$ cat config.mk
export PLATFORM = asap7
export DESIGN_NAME = ni_packetizer
export DESIGN_NICKNAME = d
export VERILOG_FILES = /design/src/rtl/ni_packetizer_pkg.sv /design/src/rtl/ni_packetizer_out_reg.sv /design/src/rtl/ni_packetizer.sv
export SDC_FILE = /design/constraint.sdc
export NUM_CORES = 1
export LEC_CHECK = 0
export BUFFER_PORTS_ARGS = -buffer_cell BUFx4_ASAP7_75t_R
export CORE_UTILIZATION = 50
export CORNER = BC
export CTS_CLUSTER_SIZE = 10
export DETAILED_ROUTE_END_ITERATION = 16
export PLACE_DENSITY = 0.82
export SYNTH_ARGS = -nofsm -noshare
export SYNTH_HDL_FRONTEND = slang
export SYNTH_SLANG_ARGS = --single-unit
$ cat constraint.sdc
# times in ps, capacitances in fF
create_clock -name clk -period 200 [get_ports clk]
set_clock_uncertainty 5 [all_clocks]
set_input_delay 0 -clock clk [delete_from_list [all_inputs] [get_ports clk]]
set_output_delay 0 -clock clk [all_outputs]
set_load 1 [all_outputs]
$ cat src/rtl/ni_packetizer_pkg.sv
// ---------------------------------------------------------------------------
// ni_packetizer_pkg
// Shared definitions for the network-interface packetizer:
//   - flit width and router address width (from `DATA_WIDTH / `AXIS)
//   - flit type codes and field offsets inside a flit
//   - NI FSM state encoding
//   - helper that assembles the upper 31 bits of a header flit
// No ports (package).
// ---------------------------------------------------------------------------
`ifndef DATA_WIDTH
`define DATA_WIDTH 32
`endif
`ifndef AXIS
`define AXIS 4
`endif

package ni_packetizer_pkg;

  localparam int DATA_WIDTH = `DATA_WIDTH;
  localparam int AXIS       = `AXIS;
  localparam int LEN_W      = 12;
  localparam int SEQ_W      = 8;
  localparam int WORD_W     = 28;

  // Flit type codes, one-hot so a single bit identifies the flit kind
  localparam logic [2:0] FLIT_HEADER = 3'b001;
  localparam logic [2:0] FLIT_BODY   = 3'b010;
  localparam logic [2:0] FLIT_TAIL   = 3'b100;

  // Field offsets (LSB position) inside a flit
  localparam int TYPE_LSB = 29;
  localparam int LEN_LSB  = 17;
  localparam int DST_LSB  = 13;
  localparam int SRC_LSB  = 9;
  localparam int SEQ_LSB  = 1;
  localparam int PAR_BIT  = 0;

  typedef enum logic [1:0] {
    ST_IDLE    = 2'd0,
    ST_PAYLOAD = 2'd1,
    ST_DRAIN   = 2'd2
  } ni_state_e;

  // Bits [31:1] of a header flit; parity is appended by the output register
  function automatic logic [DATA_WIDTH-2:0] make_header(
    input logic [LEN_W-1:0] len,
    input logic [AXIS-1:0]  dst,
    input logic [AXIS-1:0]  src,
    input logic [SEQ_W-1:0] seq
  );
    return {FLIT_HEADER, len, dst, src, seq};
  endfunction

  // Bits [31:1] of a body or tail flit
  function automatic logic [DATA_WIDTH-2:0] make_data(
    input logic [2:0]        ftype,
    input logic [WORD_W-1:0] word
  );
    return {ftype, word};
  endfunction

endpackage

$ cat src/rtl/ni_packetizer_out_reg.sv
// ---------------------------------------------------------------------------
// ni_out_reg
// Single-flit output register in front of the router LOCAL port.
// Holds one flit plus a valid bit; the flit leaves when the router can take
// it (rts_o = valid & dcts_i). A new flit may be loaded in the same cycle
// the current one drains, so back-to-back flits need no bubble.
// Optional feature macro: NI_PARITY_EN -> bit[0] is even parity over [31:1];
// otherwise bit[0] is 0.
// Ports:
//   clk_i, rst_i   clock, asynchronous active-high reset
//   load_i         write flit_i into the register this cycle
//   flit_i         bits [31:1] of the flit to load
//   dcts_i         router can accept a flit
//   valid_o        register holds a flit
//   data_o         registered flit (stable while valid_o & !dcts_i)
//   rts_o          transfer strobe, flit leaves this cycle
// ---------------------------------------------------------------------------
module ni_out_reg
  import ni_packetizer_pkg::*;
(
  input  logic                  clk_i,
  input  logic                  rst_i,
  input  logic                  load_i,
  input  logic [DATA_WIDTH-2:0] flit_i,
  input  logic                  dcts_i,
  output logic                  valid_o,
  output logic [DATA_WIDTH-1:0] data_o,
  output logic                  rts_o
);

  logic                  valid_q;
  logic [DATA_WIDTH-1:0] data_q;
  logic                  parity;

  // Parity is computed at load time so the registered flit is complete
  always_comb begin
`ifdef NI_PARITY_EN
    parity = ^flit_i;
`else
    parity = 1'b0;
`endif
  end

  // Load wins over drain: a same-cycle load replaces the departing flit
  always_ff @(posedge clk_i or posedge rst_i) begin
    if (rst_i) begin
      valid_q <= 1'b0;
      data_q  <= '0;
    end else if (load_i) begin
      valid_q <= 1'b1;
      data_q  <= {flit_i, parity};
    end else if (rts_o) begin
      valid_q <= 1'b0;
    end
  end

  assign valid_o = valid_q;
  assign data_o  = data_q;
  assign rts_o   = valid_q & dcts_i;

endmodule

$ cat src/rtl/ni_packetizer.sv
// ---------------------------------------------------------------------------
// ni_packetizer
// Network-interface injector for the router LOCAL input port. Accepts a
// packet descriptor (destination, payload length P) and P payload words,
// and emits header, P-1 body flits and one tail flit under RTS/CTS flow
// control, at most one flit per cycle.
// Optional feature macro: NI_PARITY_EN (even parity in flit bit[0]).
// Parameters: CUR_ADDR - source router address written into headers.
// Ports:
//   clk, rst             clock, asynchronous active-high reset
//   pkt_valid/pkt_ready  descriptor handshake; pkt_dst, pkt_len (1..4094)
//   wr_valid/wr_ready    payload word handshake; wr_data (28 bits)
//   tx_data, tx_rts      flit and transfer strobe to router L_RX/L_DRTS
//   tx_dcts              router L_CTS
//   busy                 packet in progress (accept .. tail transfer)
//   err_len              one-cycle pulse when an illegal length is dropped
// ---------------------------------------------------------------------------
module ni_packetizer
  import ni_packetizer_pkg::*;
#(
  parameter logic [AXIS-1:0] CUR_ADDR = 4'b0010
) (
  input  logic                  clk,
  input  logic                  rst,
  input  logic                  pkt_valid,
  output logic                  pkt_ready,
  input  logic [AXIS-1:0]       pkt_dst,
  input  logic [LEN_W-1:0]      pkt_len,
  input  logic                  wr_valid,
  output logic                  wr_ready,
  input  logic [WORD_W-1:0]     wr_data,
  output logic [DATA_WIDTH-1:0] tx_data,
  output logic                  tx_rts,
  input  logic                  tx_dcts,
  output logic                  busy,
  output logic                  err_len
);

  ni_state_e             state_q, state_d;
  logic [LEN_W-1:0]      rem_q, rem_d;
  logic [SEQ_W-1:0]      seq_q, seq_d;
  logic                  pkt_ready_q;
  logic                  busy_q;
  logic                  err_len_q, err_len_d;

  logic                  out_valid;
  logic                  load;
  logic [DATA_WIDTH-2:0] load_flit;
  logic                  pkt_fire;
  logic                  wr_fire;
  logic                  len_ok;

  // Lengths 0 and 4095 cannot be encoded (header carries P+1 in 12 bits)
  assign len_ok   = (pkt_len != '0) && (pkt_len != {LEN_W{1'b1}});
  assign pkt_fire = pkt_valid & pkt_ready_q;

  // A word is only taken when the output register has room this cycle
  assign wr_ready = (state_q == ST_PAYLOAD) & (~out_valid | tx_rts);
  assign wr_fire  = wr_valid & wr_ready;

  // Next-state and flit selection. The last payload word always becomes
  // the tail, so a one-word packet is header + tail with no body.
  always_comb begin
    state_d   = state_q;
    rem_d     = rem_q;
    seq_d     = seq_q;
    err_len_d = 1'b0;
    load      = 1'b0;
    load_flit = '0;
    unique case (state_q)
      ST_IDLE: begin
        if (pkt_fire) begin
          if (len_ok) begin
            load      = 1'b1;
            load_flit = make_header(LEN_W'(pkt_len + 12'd1), pkt_dst, CUR_ADDR, seq_q);
            rem_d     = pkt_len;
            state_d   = ST_PAYLOAD;
          end else begin
            err_len_d = 1'b1;
          end
        end
      end
      ST_PAYLOAD: begin
        if (wr_fire) begin
          load  = 1'b1;
          rem_d = rem_q - 12'd1;
          if (rem_q == 12'd1) begin
            load_flit = make_data(FLIT_TAIL, wr_data);
            state_d   = ST_DRAIN;
          end else begin
            load_flit = make_data(FLIT_BODY, wr_data);
          end
        end
      end
      ST_DRAIN: begin
        if (tx_rts) begin
          state_d = ST_IDLE;
          seq_d   = seq_q + 8'd1;
        end
      end
      default: begin
        state_d = ST_IDLE;
      end
    endcase
  end

  // State and registered handshake/status outputs, derived from the next
  // state so they line up with the state they describe
  always_ff @(posedge clk or posedge rst) begin
    if (rst) begin
      state_q     <= ST_IDLE;
      rem_q       <= '0;
      seq_q       <= '0;
      pkt_ready_q <= 1'b0;
      busy_q      <= 1'b0;
      err_len_q   <= 1'b0;
    end else begin
      state_q     <= state_d;
      rem_q       <= rem_d;
      seq_q       <= seq_d;
      pkt_ready_q <= (state_d == ST_IDLE);
      busy_q      <= (state_d != ST_IDLE);
      err_len_q   <= err_len_d;
    end
  end

  ni_out_reg u_out_reg (
    .clk_i   (clk),
    .rst_i   (rst),
    .load_i  (load),
    .flit_i  (load_flit),
    .dcts_i  (tx_dcts),
    .valid_o (out_valid),
    .data_o  (tx_data),
    .rts_o   (tx_rts)
  );

  assign pkt_ready = pkt_ready_q;
  assign busy      = busy_q;
  assign err_len   = err_len_q;

endmodule

==> After elaboration in Yosys (flattened, before gate mapping) <==
Cells that the tools add are included.
{ "classes": {"reduce_logical": 9, "n_eq_ne": 7, "n_addsub": 3, "n_mux": 24, "n_bitwise": 6} }
{ "ops": {"columns": ["operator", "n"], "rows": [
  ["$mux W31", 2],
  ["$pmux W31 S2", 1],
  ["$mux W29", 2],
  ["$mux W12", 3],
  ["$pmux W12 S2", 1],
  ["$add A12 B1 Y12 const B", 1],
  ["$eq A12 B1 Y1 const B", 1],
  ["$ne A12 B12 Y1 const B", 1],
  ["$reduce_bool A12 Y1", 1],
  ["$sub A12 B1 Y12 const B", 1],
  ["$mux W2", 5],
  ["$add A8 B1 Y8 const B", 1],
  ["$mux W1", 8],
  ["$ne A2 B2 Y1 const B", 3],
  ["$pmux W2 S3", 1],
  ["$reduce_bool A2 Y1", 3],
  ["$and A1 B1 Y1", 4],
  ["$logic_not A2 Y1", 2],
  ["$reduce_and A4 Y1", 1],
  ["$eq A2 B1 Y1 const B", 1],
  ["$eq A2 B2 Y1 const B", 1],
  ["$pmux W1 S2", 1],
  ["$reduce_and A2 Y1", 1],
  ["$logic_and A1 B1 Y1", 1],
  ["other kinds (2)", 2]
]} }
{ "totals": {"in_bits": 49, "elab_cells": 57, "ff_bits": 57} }

==> Longest topological paths before layout <==
Gate-level depths: netlist of the first run.
{ "logic_depth": {"ltp_word": 7, "ltp_mapped": 8} }

==> By module <==
Synthesis of the first run repeated with hierarchy kept, for this count alone.
{ "hier_totals": {"cells_unflattened": 361, "area_unflattened_um2": 50.009} }
{ "by_module_without_submodules": {"columns": ["mod", "cells_per_inst", "area_each_um2", "instances"], "rows": [
  ["ni_packetizer", 222, 29.043, 1],
  ["ni_out_reg", 139, 20.966, 1]
]} }

==> Worst setup path after synthesis of the first run <==
OpenSTA, ideal clock, no wires.
{ "synth_path": {"kind": "reg-to-reg", "from": "register state_q[0]", "to": "register seq_q[7]", "setup_slack_ps": -19.0, "arrival_time_ps": 199.4, "setup_ps": 14.7, "synth_period_minus_slack_ps": 219.0, "stages_incl_launch_ff": 6, "required_ps": 180.3, "path_cell_list": "DFFASRHQNx1 -> INVx1 -> OR5x1 -> OR3x1 -> OR5x1 -> XNOR2x2"} }
{ "synth_via": {"elab_chain_len": 2} }
{ "synth_rtl": {"columns": ["item", "line", "source"], "rows": [
  ["start, declared", "ni_packetizer.sv:39", "ni_state_e state_q, state_d;"],
  ["start signal, assigned", "ni_packetizer.sv:118", "state_q <= state_d;"],
  ["$eq A2 B2 Y1", "ni_packetizer.sv:70", "unique case (state_q)"],
  ["$reduce_and A2 Y1 (no line)", null, null],
  ["end signal, assigned", "ni_packetizer.sv:120", "seq_q <= seq_d;"],
  ["end, declared", "ni_packetizer.sv:41", "logic [SEQ_W-1:0] seq_q, seq_d;"]
]} }
Every way passes these cells.
A chain may end at the register's enable or synchronous reset.

==> Final worst setup path of the first run <==
Ends and elaborated chain as after synthesis.

==> results.sh, run 1 <==
export IMPL_ant_diodes=0
export IMPL_worst_path_required_ps=229
export IMPL_end_kind="flop"
export IMPL_die_height_um=11.70
export IMPL_critical_path_peak_fanout=6
export IMPL_drv_cap=0
export IMPL_placed_wire_length_estimate_after_detailed_placement_um=822.5
export IMPL_top_level_ports=86
export IMPL_avgSynthCellArea_um2=0.1443
export IMPL_max_slew_worst_pin_slew_ps=159.3
export IMPL_mostFrequentLayoutCell="BUFx2_ASAP7_75t_R"
export IMPL_total_cell_area_at_the_placement_stage_um2=60.80
export IMPL_synth_cell_area_um2=47.05
export IMPL_library_cell_with_the_largest_summed_area_after_synthesis="DFFASRHQNx1_ASAP7_75t_R"
export IMPL_maxSlewHeadroom_pct=50.21
export IMPL_setup_tns_final_ps=-0.6899
export IMPL_route_detailed_drc=0
export IMPL_detailedRoute_firstIterationViolations=118
export IMPL_cts_buffers=9
export IMPL_tritoncts="built"
export IMPL_max_clock_path_buffers=2
export IMPL_final_setup_viol_count=1
export IMPL_grt_util_all_layers_pct=11.76
export IMPL_hp_start="wr_data[11]"
export IMPL_timing_critical_path_from_type="flop"
export IMPL_finalMaxSlewViolations=0
export IMPL_cp_data_arrival_time_ps=229
export IMPL_finalWeightedCongestion=0.5853
export IMPL_numClockSinks=57
export IMPL_synth_main_ff_cell="DFFASRHQNx1_ASAP7_75t_R"
export IMPL_critical_path_startpoint="state_q[0]"
export IMPL_place_worst_setup_slack_ps=1.252
export IMPL_drt_pass1_iterations=4
export IMPL_std_cell_rows=35
export IMPL_final_cell_area_um2=71.28
export IMPL_cts_clk_slew_worst_paths_ps=25
export IMPL_avgViaCountPerCell=6.649
export IMPL_ctsRootBufferMaster="BUFx2_ASAP7_75t_R"
export IMPL_first_global_vias=4238
export IMPL_clock_latency_ps=46
export IMPL_ff2ff_setup_slack_ps=-0.7
export IMPL_post_route_cells_drive_above_1_share_pct=49.34
export IMPL_worst_setup_path_type="flop to flop"
export IMPL_hold_path_class="input pin to flop"
export IMPL_detail_route_wirelength_um=1309
export IMPL_finalCriticalPeriod_ps=200.7
export IMPL_final_net_count=654
export IMPL_yosys_top_cells_area="DFFASRHQNx1_ASAP7_75t_R (46%), INVx1_ASAP7_75t_R (5.6%), AO21x1_ASAP7_75t_R (4.6%)"
export IMPL_grt_max_degree=58
export IMPL_layout_cells_most_common_list="BUFx2_ASAP7_75t_R (127), BUFx4_ASAP7_75t_R (84), INVx1_ASAP7_75t_R (58), DFFASRHQNx1_ASAP7_75t_R (57), TIEHIx1_ASAP7_75t_R (57)"
export IMPL_wl_per_cell_um=1.925
export IMPL_coreArea_um2=91.34
export IMPL_post_route_period_util_pct=100.3
export IMPL_ys_seq_elements=57
export IMPL_worst_slack_ps=-0.6899
export IMPL_violated_checks="setup timing"
export IMPL_floorplan_die_area_um2=136.9
export IMPL_rsz0062_at_grt="yes"
export IMPL_peakVddDrop_uv=9503
export IMPL_clock_fmax_ghz=4.983
export IMPL_synth_top_cell_area_share_pct=45.93
export IMPL_floorplan_die_width_um=11.70
export IMPL_buffer_ports_inserted=84
export IMPL_final_cells=680
export IMPL_floorplan_initialDensity_pct=51.51
export IMPL_p_leak_nw=37.83
export IMPL_wire_length_of_the_first_global_routing_pass_um=2056
export IMPL_timing_hold_violations_final=0
export IMPL_grt_overflow=0
export IMPL_synth_cell_type_count=37
export IMPL_syn_to_final_growth_pct=51.50
export IMPL_ys_seq_area_share_pct=45.93
export IMPL_yosys_warnings=1
export IMPL_hold_slack_ps=2.267
export IMPL_dp_cells=543
export IMPL_cts_max_level=3
export IMPL_detail_route_antenna_nets=0
export IMPL_synth_cells=326
export IMPL_synthArstFlopShare_pct=100.0
export IMPL_r2r_start="state_q[0]"
export IMPL_dr_total_vias=4521
export IMPL_power_density_nw_per_um2=30360
export IMPL_outcome="finished, violations left"
final cells by class:
type / instances / area (µm²)
Fill cell: 381 / 20.06
Clock buffer: 11 / 0.9623
Tap cell: 70 / 2.041
Sequential cell: 57 / 21.61
Timing Repair Buffer: 231 / 19.90
Inverter: 60 / 2.654
Multi-Input combinational cell: 188 / 21.11
Clock inverter: 5 / 0.4666
Tie cell: 58 / 2.537
Yosys cell counts, types with 5 or more instances:
cell type,instances
AO22x1_ASAP7_75t_R,5
BUFx2_ASAP7_75t_R,10
AND2x2_ASAP7_75t_R,13
AO32x1_ASAP7_75t_R,16
AO21x1_ASAP7_75t_R,25
AND3x1_ASAP7_75t_R,9
AO221x1_ASAP7_75t_R,6
BUFx3_ASAP7_75t_R,5
INVx1_ASAP7_75t_R,60
NAND2x1_ASAP7_75t_R,12
DFFASRHQNx1_ASAP7_75t_R,57
NOR2x1_ASAP7_75t_R,8
OR3x1_ASAP7_75t_R,14
OR4x1_ASAP7_75t_R,6
AOI22x1_ASAP7_75t_R,5
OA21x2_ASAP7_75t_R,6
AND4x1_ASAP7_75t_R,12
XNOR2x2_ASAP7_75t_R,11
layer usage:
layer	track usage, %	wire [µm]	vias to the layer above
M6	0	0	0
M4	3.762	198	64
M7	0	0	-
M2	25.84	404	2360
M5	4.200	59	0
M1	-	-	1640
M3	23.87	646	457
timing repair:
item,in CTS,in global routing
hold buffers,110,7
setup buffers,1,3
endpoints found under the hold margin,102,8
pin swaps,1,3
resized for setup,0,4
setup endpoints to repair,1,18
stage by stage:
step	util (%)	power (mW)
final	78.04	2.164
after global routing	78.04	2.226
after CTS	77.00	2.128
after detailed placement	66.56	1.790
after global placement	66.56	1.778
after floorplan	-	1.397
critical path: stages, from the launching register on:
cell                     delay, ps
DFFASRHQNx1_ASAP7_75t_R         48
INVx2_ASAP7_75t_R               13
OR5x1_ASAP7_75t_R               33
OR3x2_ASAP7_75t_R               31
OR5x1_ASAP7_75t_R               36
XNOR2x2_ASAP7_75t_R             22
registers in the layout, summed over array words and instances, names as in the netlist:
name / flops
busy: 1
err_len: 1
pkt_ready: 1
rem_q: 12
seq_q: 8
state_q: 2
u_out_reg.data_o: 31
u_out_reg.valid_o: 1
power breakdown:
part / total (mW) / switching, mW / internal, mW / leakage (nW)
registers: 0.744 / 0.0868 / 0.657 / 6.64
logic: 1.12 / 0.498 / 0.623 / 30.2
clock network: 0.300 / 0.182 / 0.118 / 1.02
final timing paths:
path	endpoint	cells after the start
worst max register to register	seq_q[7]	5
worst min register to register	u_out_reg.data_o[31]	1
max in group asynchronous	rem_q[8]	5
worst max-delay path	seq_q[7]	5
min in group asynchronous	u_out_reg.data_o[9]	5
worst min-delay path	u_out_reg.data_o[12]	5
cells by family after synthesis:
family	count (synthesis)	share of synthesized area (%)
buf+inv	79	9.297
other cells	2	0.1859
compound gates	85	21.44
flops	57	45.93
xor+xnor	15	5.113
simple gates	88	18.04
(Power assumes the default switching activity.)
==> run 2, diff against run 1 <==
--- a/config.mk
+++ b/config.mk
@@ -5,12 +5,12 @@
 export SDC_FILE = /design/constraint.sdc
 export NUM_CORES = 1
 export LEC_CHECK = 0
-export BUFFER_PORTS_ARGS = -buffer_cell BUFx4_ASAP7_75t_R
 export CORE_UTILIZATION = 50
 export CORNER = BC
 export CTS_CLUSTER_SIZE = 10
 export DETAILED_ROUTE_END_ITERATION = 16
-export PLACE_DENSITY = 0.82
+export DONT_BUFFER_PORTS = 1
+export PLACE_DENSITY = 0.73
 export SYNTH_ARGS = -nofsm -noshare
 export SYNTH_HDL_FRONTEND = slang
 export SYNTH_SLANG_ARGS = --single-unit
==> results.sh, run 2 (synthesis results as in run 1) <==
export IMPL_tritoncts="built"
export IMPL_worst_slack_ps=-8.006
export IMPL_power_density_nw_per_um2=29100
export IMPL_violated_checks="setup timing"
export IMPL_numClockSinks=57
export IMPL_coreArea_um2=91.34
export IMPL_rsz0062_at_grt="yes"
export IMPL_avgViaCountPerCell=6.643
export IMPL_wire_length_of_the_first_global_routing_pass_um=1891
export IMPL_maxSlewHeadroom_pct=72.20
export IMPL_finalPower_mw=2.058
export IMPL_largest_register_ff_count=31
export IMPL_grt_util_all_layers_pct=10.88
export IMPL_grt_max_degree=31
export IMPL_syn_to_final_growth_pct=50.26
export IMPL_drt_pass1_iterations=4
export IMPL_detailedRoute_firstIterationViolations=155
export IMPL_max_clock_path_buffers=2
export IMPL_first_global_vias=3900
export IMPL_ant_diodes=0
export IMPL_cts_clk_slew_worst_paths_ps=24
export IMPL_ctsRootBufferMaster="BUFx2_ASAP7_75t_R"
export IMPL_cts_max_level=3
export IMPL_worst_path_required_ps=229
export IMPL_detail_route_antenna_nets=0
export IMPL_worst_setup_path_type="flop to flop"
export IMPL_dr_total_vias=4610
export IMPL_max_slew_worst_pin_slew_ps=88.98
export IMPL_detail_route_wirelength_um=1424
export IMPL_placed_wire_length_estimate_after_detailed_placement_um=774.4
export IMPL_clock_fmax_ghz=4.808
export IMPL_std_cell_rows=35
export IMPL_floorplan_die_width_um=11.70
export IMPL_cp_data_arrival_time_ps=237
export IMPL_fillerInstances=363
export IMPL_final_net_count=668
export IMPL_p_leak_nw=37.70
export IMPL_timing_hold_violations_final=0
export IMPL_finalWeightedCongestion=0.5887
export IMPL_route_detailed_drc=0
export IMPL_critical_path_peak_fanout=4
export IMPL_floorplan_initialDensity_pct=51.51
export IMPL_mostFrequentLayoutCell="BUFx2_ASAP7_75t_R"
export IMPL_grt_overflow=0
export IMPL_floorplan_die_area_um2=136.9
export IMPL_top_level_ports=86
export IMPL_drv_cap=0
export IMPL_buffer_ports_inserted=0
export IMPL_ff2ff_setup_slack_ps=-8
export IMPL_post_route_cells_drive_above_1_share_pct=50.64
export IMPL_timing_critical_path_from_type="flop"
export IMPL_end_kind="flop"
export IMPL_outcome="finished, violations left"
export IMPL_die_height_um=11.70
export IMPL_postLayoutCoreUtil_pct=77.40
export IMPL_layout_cells_most_common_list="BUFx2_ASAP7_75t_R (210), INVx1_ASAP7_75t_R (58), DFFASRHQNx1_ASAP7_75t_R (57), TIEHIx1_ASAP7_75t_R (57), BUFx3_ASAP7_75t_R (35)"
export IMPL_hold_path_class="input pin to flop"
export IMPL_finalMaxSlewViolations=0
export IMPL_clock_latency_ps=45
export IMPL_finalCriticalPeriod_ps=208.0
export IMPL_wl_per_cell_um=2.052
export IMPL_post_route_period_util_pct=104.0
export IMPL_cts_buffers=9
export IMPL_peakVddDrop_uv=8873
export IMPL_final_setup_viol_count=10
## run 2: cell count changes in the layout (fill, tap and decap cells not counted), moves of 2 or more
| cell | before | now |
|---|---|---|
| BUFx4_ASAP7_75t_R | 84 | 0 |
| BUFx6f_ASAP7_75t_R | 2 | 8 |
| BUFx2_ASAP7_75t_R | 127 | 210 |
| INVx5_ASAP7_75t_R | 3 | 0 |
| INVx4_ASAP7_75t_R | 1 | 3 |
| BUFx3_ASAP7_75t_R | 26 | 35 |
## run 2: what timing repair did
item                       CTS  global route
hold buffers               101            98
setup endpoints to repair   38            22
gates resized for setup      0             6
setup buffers                6             9
hold endpoints to repair   106            35
pin swaps                    5             4
gates cloned                 1             1
## run 2: metrics by stage
stage                     instance area [µm²]  instances  worst slack [ps]  TNS [ps]  hold slack [ps]
after global placement                  52.78        462            -3.844    -15.57           0.6880
after CTS                               62.50        586            -4.945    -5.727           -30.76
after global routing                    70.70        694            -9.613    -62.77           0.2625
after detailed placement                52.78        462            -6.407    -63.89           0.7798
after floorplan                         49.59        382            -10.30    -14.64           0.3568
final                                   70.70        694            -8.006    -34.01            1.979
## run 2: final cells by class
cell class,instances,area (µm²),share of cell area (%)
Multi-Input combinational cell,189,21.29,30.11
Tap cell,70,2.041,2.887
Clock buffer,13,1.371,1.939
Clock inverter,3,0.2479,0.3506
Sequential cell,57,21.61,30.56
Timing Repair Buffer,244,18.92,26.77
Inverter,60,2.683,3.795
Tie cell,58,2.537,3.588
## run 2: critical path, cell delays in order (launching register included)
cell and delay [ps]:
DFFASRHQNx1_ASAP7_75t_R 53, BUFx3_ASAP7_75t_R 20, OR5x1_ASAP7_75t_R 32, OR3x2_ASAP7_75t_R 28, OR5x1_ASAP7_75t_R 35, XNOR2x2_ASAP7_75t_R 22
## run 2: path summary, 6_finish.rpt
path / start / to / depth (start not counted)
worst min-delay path: wr_data[18] / u_out_reg.data_o[19] / 5
worst min register to register: u_out_reg.data_o[31] / u_out_reg.data_o[31] / 1
worst max register to register: state_q[1] / seq_q[7] / 5
worst max-delay path: state_q[1] / seq_q[7] / 5
max in group asynchronous: rst / rem_q[1] / 7
min in group asynchronous: rst / seq_q[3] / 6
## run 2: report_power, final
part	switching, mW	internal (mW)
clock	0.172	0.164
sequential	0.0870	0.657
combinational	0.488	0.490
total	0.747	1.31
## run 2: routing by layer
layer / routed length (µm) / vias up / GRT usage, %
M1: - / 1671 / -
M4: 245 / 77 / 4.350
M7: 0 / - / 0
M6: 0 / 0 / 0
M3: 696 / 458 / 20.52
M5: 73 / 0 / 4.017
M2: 408 / 2404 / 24.88
